$ cat config.mk
export PLATFORM = ihp-sg13g2
export DESIGN_NAME = id_ex_stage
export DESIGN_NICKNAME = d
export VERILOG_FILES = /design/src/rtl/id_ex_stage.sv
export SDC_FILE = /design/constraint.sdc
export NUM_CORES = 1
export LEC_CHECK = 0
export ABC_CLOCK_PERIOD_IN_PS = 2200
export BUFFER_PORTS_ARGS = -buffer_cell sg13g2_buf_2
export CORE_ASPECT_RATIO = 0.6
export CORE_MARGIN = 25
export CORE_UTILIZATION = 52
export DETAILED_ROUTE_END_ITERATION = 8
export PLACE_DENSITY = 0.86
export SLEW_MARGIN = 20
export SYNTH_ARGS = -nofsm -noshare
export SYNTH_HDL_FRONTEND = slang
export SYNTH_SLANG_ARGS = --single-unit
$ cat constraint.sdc
create_clock -name clk -period 2.2 [get_ports clk]
set_input_delay 0 -clock clk [delete_from_list [all_inputs] [get_ports clk]]
set_output_delay 0 -clock clk [all_outputs]
set_load 0.02 [all_outputs]
$ cat src/rtl/id_ex_stage.sv
// ID/EX pipeline register with load-use hazard detection, bubble injection
// and saturating stall/flush event counters.
module id_ex_stage #(
    parameter int N     = 64,
    parameter int CNT_W = 16
) (
    input  logic             clk,
    input  logic             reset_n,
    input  logic             id_valid,
    input  logic [N-1:0]     id_pc,
    input  logic [4:0]       id_ra1,
    input  logic [4:0]       id_ra2,
    input  logic [N-1:0]     id_rd1,
    input  logic [N-1:0]     id_rd2,
    input  logic [4:0]       id_rd,
    input  logic [N-1:0]     id_imm,
    input  logic [9:0]       id_ctrl,
    input  logic             flush,
    output logic             stall_if_id,
    output logic             ex_valid,
    output logic [N-1:0]     ex_pc,
    output logic [N-1:0]     ex_rd1,
    output logic [N-1:0]     ex_rd2,
    output logic [N-1:0]     ex_imm,
    output logic [4:0]       ex_ra1,
    output logic [4:0]       ex_ra2,
    output logic [4:0]       ex_rd,
    output logic [9:0]       ex_ctrl,
    output logic [CNT_W-1:0] stall_cnt,
    output logic [CNT_W-1:0] flush_cnt
);

    localparam logic [4:0] XZR = 5'd31;

    logic             valid_q, valid_d;
    logic [N-1:0]     pc_q, pc_d;
    logic [N-1:0]     rd1_q, rd1_d;
    logic [N-1:0]     rd2_q, rd2_d;
    logic [N-1:0]     imm_q, imm_d;
    logic [4:0]       ra1_q, ra1_d;
    logic [4:0]       ra2_q, ra2_d;
    logic [4:0]       rd_q, rd_d;
    logic [9:0]       ctrl_q, ctrl_d;
    logic [CNT_W-1:0] stall_cnt_q, stall_cnt_d;
    logic [CNT_W-1:0] flush_cnt_q, flush_cnt_d;
    logic             hz;
    logic             bubble;

    function automatic logic [CNT_W-1:0] sat_inc(input logic [CNT_W-1:0] c);
        return (&c) ? c : c + CNT_W'(1);
    endfunction

    // The instruction in EX is a load whose (non-XZR) result the ID instruction reads
    assign hz = id_valid & valid_q & ctrl_q[5] & (rd_q != XZR) &
                ((rd_q == id_ra1) | (rd_q == id_ra2));

    // A resolving branch redirects upstream, so holding IF/ID would be wrong
    assign stall_if_id = hz & ~flush;
    assign bubble      = flush | hz;

    always_comb begin
        valid_d     = id_valid;
        pc_d        = id_pc;
        rd1_d       = id_rd1;
        rd2_d       = id_rd2;
        imm_d       = id_imm;
        ra1_d       = id_ra1;
        ra2_d       = id_ra2;
        rd_d        = id_rd;
        ctrl_d      = id_ctrl;
        stall_cnt_d = stall_cnt_q;
        flush_cnt_d = flush_cnt_q;
        if (bubble) begin
            valid_d = 1'b0;
            pc_d    = '0;
            rd1_d   = '0;
            rd2_d   = '0;
            imm_d   = '0;
            ra1_d   = '0;
            ra2_d   = '0;
            rd_d    = '0;
            ctrl_d  = '0;
        end
        if (flush) begin
            flush_cnt_d = sat_inc(flush_cnt_q);
        end else if (hz) begin
            stall_cnt_d = sat_inc(stall_cnt_q);
        end
    end

    always_ff @(posedge clk or negedge reset_n) begin
        if (!reset_n) begin
            valid_q     <= 1'b0;
            pc_q        <= '0;
            rd1_q       <= '0;
            rd2_q       <= '0;
            imm_q       <= '0;
            ra1_q       <= '0;
            ra2_q       <= '0;
            rd_q        <= '0;
            ctrl_q      <= '0;
            stall_cnt_q <= '0;
            flush_cnt_q <= '0;
        end else begin
            valid_q     <= valid_d;
            pc_q        <= pc_d;
            rd1_q       <= rd1_d;
            rd2_q       <= rd2_d;
            imm_q       <= imm_d;
            ra1_q       <= ra1_d;
            ra2_q       <= ra2_d;
            rd_q        <= rd_d;
            ctrl_q      <= ctrl_d;
            stall_cnt_q <= stall_cnt_d;
            flush_cnt_q <= flush_cnt_d;
        end
    end

    assign ex_valid  = valid_q;
    assign ex_pc     = pc_q;
    assign ex_rd1    = rd1_q;
    assign ex_rd2    = rd2_q;
    assign ex_imm    = imm_q;
    assign ex_ra1    = ra1_q;
    assign ex_ra2    = ra2_q;
    assign ex_rd     = rd_q;
    assign ex_ctrl   = ctrl_q;
    assign stall_cnt = stall_cnt_q;
    assign flush_cnt = flush_cnt_q;

endmodule
Word-level counts from Yosys, hierarchy flattened
Cells that the tools add are included.

storage, ports and cells
  output and inout bits = 315
  RAM bits = 0
  bits in latches = 0
  bits in read-only memories = 0
  memories = 0
  input port bits = 285
  word-level logic and storage cells = 39
  register bits after elaboration = 314

operators by class
  div/mod/pow operators = 0
  reductions and logical operators = 4
  $mul = 0
  equality and inequality tests = 3
  $lt $le $gt $ge = 0
  mux-type cells = 9
  shifts and indexed selects = 0
  bitwise operators = 10
  add/sub/neg operators = 2

operators by type and width
  kind                     count
  $mux W64                 4
  $add A16 B1 Y16 const B  2
  $reduce_and A16 Y1       2
  $mux W5                  3
  $eq A5 B5 Y1             2
  $mux W10                 1
  $and A1 B1 Y1            5
  $ne A5 B5 Y1 const B     1
  $not A1 Y1               3
  $reduce_and A3 Y1        1
  $or A1 B1 Y1             2
  $reduce_and A2 Y1        1
  $mux W1                  1

Longest topological paths before layout
  word-level depth = 6
  depth in mapped cells = 9
  depth with buffers taken out = 5

Worst setup path before layout
OpenSTA, ideal clock, no wires.

  path type = reg-to-reg
  start point = reg stall_cnt_q[2], in the netlist stall_cnt[2]
  end point = reg stall_cnt_q[11], in the netlist stall_cnt[11]
  path slack = 0.987 ns
  path buffers = 1
  required time = 2.073 ns
  data arrival time = 1.086 ns
  period minus slack after synthesis = 1.213 ns
  cell stages (with the launch flop) = 7
  cell sequence = dfrbpq_1 > and4_2 > nand4_1 > or4_1 > buf_8 > nor3_2 > xnor2_1

between the ends
  longest elaborated chain between the ends = 3
  elaborated cells on any way between the ends = 4
  classes of those cells = add/sub (1); bitwise (1); reduce/logical (2)

ends and longest elaborated chain
  element                                                  RTL line  source
  start: declaration                                       44        logic [CNT_W-1:0] stall_cnt_q, stall_cnt_d;
  start signal: assignment                                 114       stall_cnt_q <= stall_cnt_d;
  branches (longest 3 deep; another with $add A16 B1 Y16)  n/a

Several ways; the timed one is not identified.
A chain may end at the register's enable or synchronous reset.

Worst setup path in the final report
  start point = reg rd_q[3], in the netlist ex_rd[3]
  end point = reg imm_q[31], in the netlist ex_imm[31]

between the ends
  longest elaborated chain between the ends = 5
  elaborated cells on any way between the ends = 8
  classes of those cells = eq/ne (3); mux (1); bitwise (4)

ends and longest elaborated chain
  element                                        RTL line  source
  start: declaration                             42        logic [4:0] rd_q, rd_d;
  start signal: assignment                       112       rd_q <= rd_d;
  $ne A5 B5 Y1 or $eq A5 B5 Y1 (tied branches)   54, 55
  $and A1 B1 Y1 or $or A1 B1 Y1 (tied branches)  54, 55
  $and A1 B1 Y1 *                                54        assign hz = id_valid & valid_q & ctrl_q[5] & (rd_q != XZR) &
  $or A1 B1 Y1 *                                 59        assign bubble = flush | hz;
  $mux W64 *                                     73        if (bubble) begin
  named net imm_d[31]                            39        logic [N-1:0] imm_q, imm_d;
  end signal: assignment                         109       imm_q <= imm_d;
  end: declaration                               39

The timed path passes the listed nets; every way through them passes the cells marked *.

==> results.yml <==
clock_network:
  cts.sink_count: 314
  clock_latency_ns: 0.31
  cts_tree: "built"
  cts_inserted_buffers: 49
  postCtsSetupBuffers: 0
  hold_buffers: 283
  clk_path_buf_depth: 3
  root_buffer: "buf_8"
  clkTransAtPathRegs_ns: 0.03
  post_cts_resized: 0
  htree_levels: 3
job:
  cap_viol_max_count: 0
synthesis:
  yosysMostFrequentCell: "dfrbpq_1"
  synth_top_cell_area_share_pct: 67.9
  syn_avg_cell_area_sq_um: 21.7
  synth_largest_area_cell: "dfrbpq_1"
  syn_area_sq_mm: 0.0227
  ys.flop_type: "dfrbpq_1"
  ys_seq_elements: 314
  syn_nets: 1331
  yosys_warnings: 1
  ys_seq_area_share_pct: 67.9
  synth_cell_types: 31
  yosys-top-cells-count: "314 x dfrbpq_1, 288 x inv_1, 181 x nor2_2"
  synth_area_leaders: "dfrbpq_1 68%, nor2_2 8.7%, inv_1 6.9%"
  synth_cells: 1046
sta:
  setup_violations: 0
  tightest_slew_ns: 0.309
  slew_violations: 0
  hold_viol_final: 0
  drv_fanout: 0
  period_minus_slack_ns: 1.83
  rsz0062_at_grt: "false"
  fin_skew_ns: 0.00660
  max_freq_mhz: 546
  min_period_over_period_pct: 83.2
  finalSetupTns_ns: 0
  slew_headroom_pct: 87.7
global_route:
  grt_use_total_pct: 15.4
  grt_pass1_wl_microns: 113000
  grt_pass1_vias: 11800
  antenna_found_initial: 0
  grt_max_degree: 9
  overflow: 0
place:
  routabilityCongestion: 0.630
  port_buffers: 599
  dpl.hpwl_microns: 51200
  placed_cell_area_sq_mm: 0.0274
  place_inst: 1708
worst_hold_path:
  hp-class: "input pin to asynchronous set/reset pin"
critical_path:
  worst-path-max-fanout: 8
  rr_worst_depth: 8
  required_ns: 2.38
  path_class: "register to register"
  startpoint_type: "register"
  endpoint_kind: "register"
  arrival_ns: 2.01
  r2r_slack_ns: 0.37
  slowest_stage: "buf_1"
  timing.rr.start: "ex_rd[3]"
  crit_path_cell_trace: "xor2_1 > nor3_2 > a22oi_1 > o21ai_1 > buf_8 > buf_1 > buf_1 > nor2_1"
  startpoint: "ex_rd[3]"
  worst_r2r_endpoint: "ex_imm[31]"
  path_common_cell: "buf_1"
  cpPeakStageDelay_ns: 0.28
detailed_routing:
  drtAntennaViolNets: 0
  drc_errors: 0
  vias: 12000
  viasPerCell: 5.88
  initialDrtViolationCount: 1276
  avgRoutedWirePerCell_microns: 40.3
  drt_pass1_iterations: 5
  drt-total-wl_microns: 82300
finish:
  syn2layout_area_growth_pct: 50.5
  diodes: 0
  drive_above_1_share_pct: 42.4
  layout.nets: 2327
  layoutNonFillerInstCount: 2041
  stdcell_area_sq_mm: 0.0341
die:
  die_y_microns: 212
  dieArea_sq_mm: 0.0676
  rows: 42
  start_util_pct: 53.1
  taps: 0
  chipWidth_microns: 319
  core_sq_mm: 0.0427
  io_pins: 600
outcome:
  status: "completed"
pwr:
  ir_drop_uv: 4950
  powerDensity_mw_per_mm2: 425
  leakage_nw: 943
  p_total_mw: 14.5
cell families (layout without fill, tap and decap cells):
group / Yosys count / in the layout / share of synthesized area [%]
and+or+nand+nor: 357 / 357 / 15.5
buffers and inverters: 329 / 1324 / 13.9
DFF: 314 / 314 / 67.9
xor gates and xnor gates: 30 / 30 / 1.92
AOI/OAI and AO/OA: 13 / 13 / 0.560
muxes: 3 / 3 / 0.240
per-stage QoR:
stage | setup WS (ns) | util [%] | hold WS (ns)
after global placement | 0.586 | 64.2 | 0.147
after floorplan | 0.987 | - | 0.0832
after global routing | 0.303 | 79.9 | 0.0809
after detailed placement | 0.490 | 64.2 | 0.148
final | 0.369 | 79.9 | 0.0949
after CTS | 0.457 | 79.9 | 0.0742
final cells by class:
type / instances / area, sq um
flip-flops and latches: 314 / 15400
repair buffers: 985 / 10900
multi-input cells: 403 / 4140
inverters: 289 / 1570
fillers: 1279 / 8580
clock buffers: 50 / 2070
cell usage in the layout (no fill, tap or decap), drive strengths merged:
cell	netlist	routed
a22oi	1	1
buf	40	752
dlygate4sd3	0	283
or4	2	2
dfrbpq	314	314
xor2	22	22
nor4	10	10
mux2	3	3
a21o	2	2
and2	3	3
nor3	12	12
xnor2	8	8
nand4	8	8
and3	3	3
o21ai	3	3
nand2	12	12
or2	1	1
a21oi	7	7
nand2b	1	1
nor2	293	293
inv	289	289
and4	4	4
nand3	8	8
routing by layer:
metal / track usage (%) / vias to the layer above / routed length [microns]
Metal5: 0 / - / 6
Metal4: 2.22 / 4 / 6990
Metal3: 19.5 / 791 / 29300
Metal2: 42.6 / 5966 / 46000
Metal1: - / 5234 / -
report_power, final:
group	switching [mW]	internal (mW)	total, mW
Clock	1.74	3.00	4.74
Combinational	0.836	0.718	1.55
Sequential	0.124	8.06	8.19
Total	2.70	11.8	14.5
worst max-delay path: cells and delay by family, from the launching register on:
| kind | cells | cell delay, ns |
|---|---|---|
| buffers and inverters | 3 | 0.62 |
| AO/OA/AOI/OAI | 2 | 0.47 |
| flip-flops | 1 | 0.25 |
| AND/OR/NAND/NOR | 2 | 0.22 |
| XOR/XNOR | 1 | 0.13 |
state kept, by name, indices dropped and copies added, names as in the netlist:
| signal | cells |
|---|---|
| ex_valid | 1 |
| ex_rd | 5 |
| ex_imm | 64 |
| ex_ra1 | 5 |
| ex_pc | 64 |
| ex_ra2 | 5 |
| ex_rd2 | 64 |
| stall_cnt | 16 |
| ex_rd1 | 64 |
| flush_cnt | 16 |
| ex_ctrl | 10 |
worst max path at each step:
stage                    end  slack [ns]  cells after the start
6_report          ex_imm[31]        0.37                      8
5_1_grt           ex_imm[58]        0.30                      9
4_1_cts           ex_rd1[49]        0.46                      8
3_5_place_dp      ex_rd1[59]        0.49                      8
3_3_place_gp      ex_rd2[12]        0.59                      8
2_1_floorplan  stall_cnt[11]        0.99                      6
No activity file was read; power rests on OpenSTA's default activity.
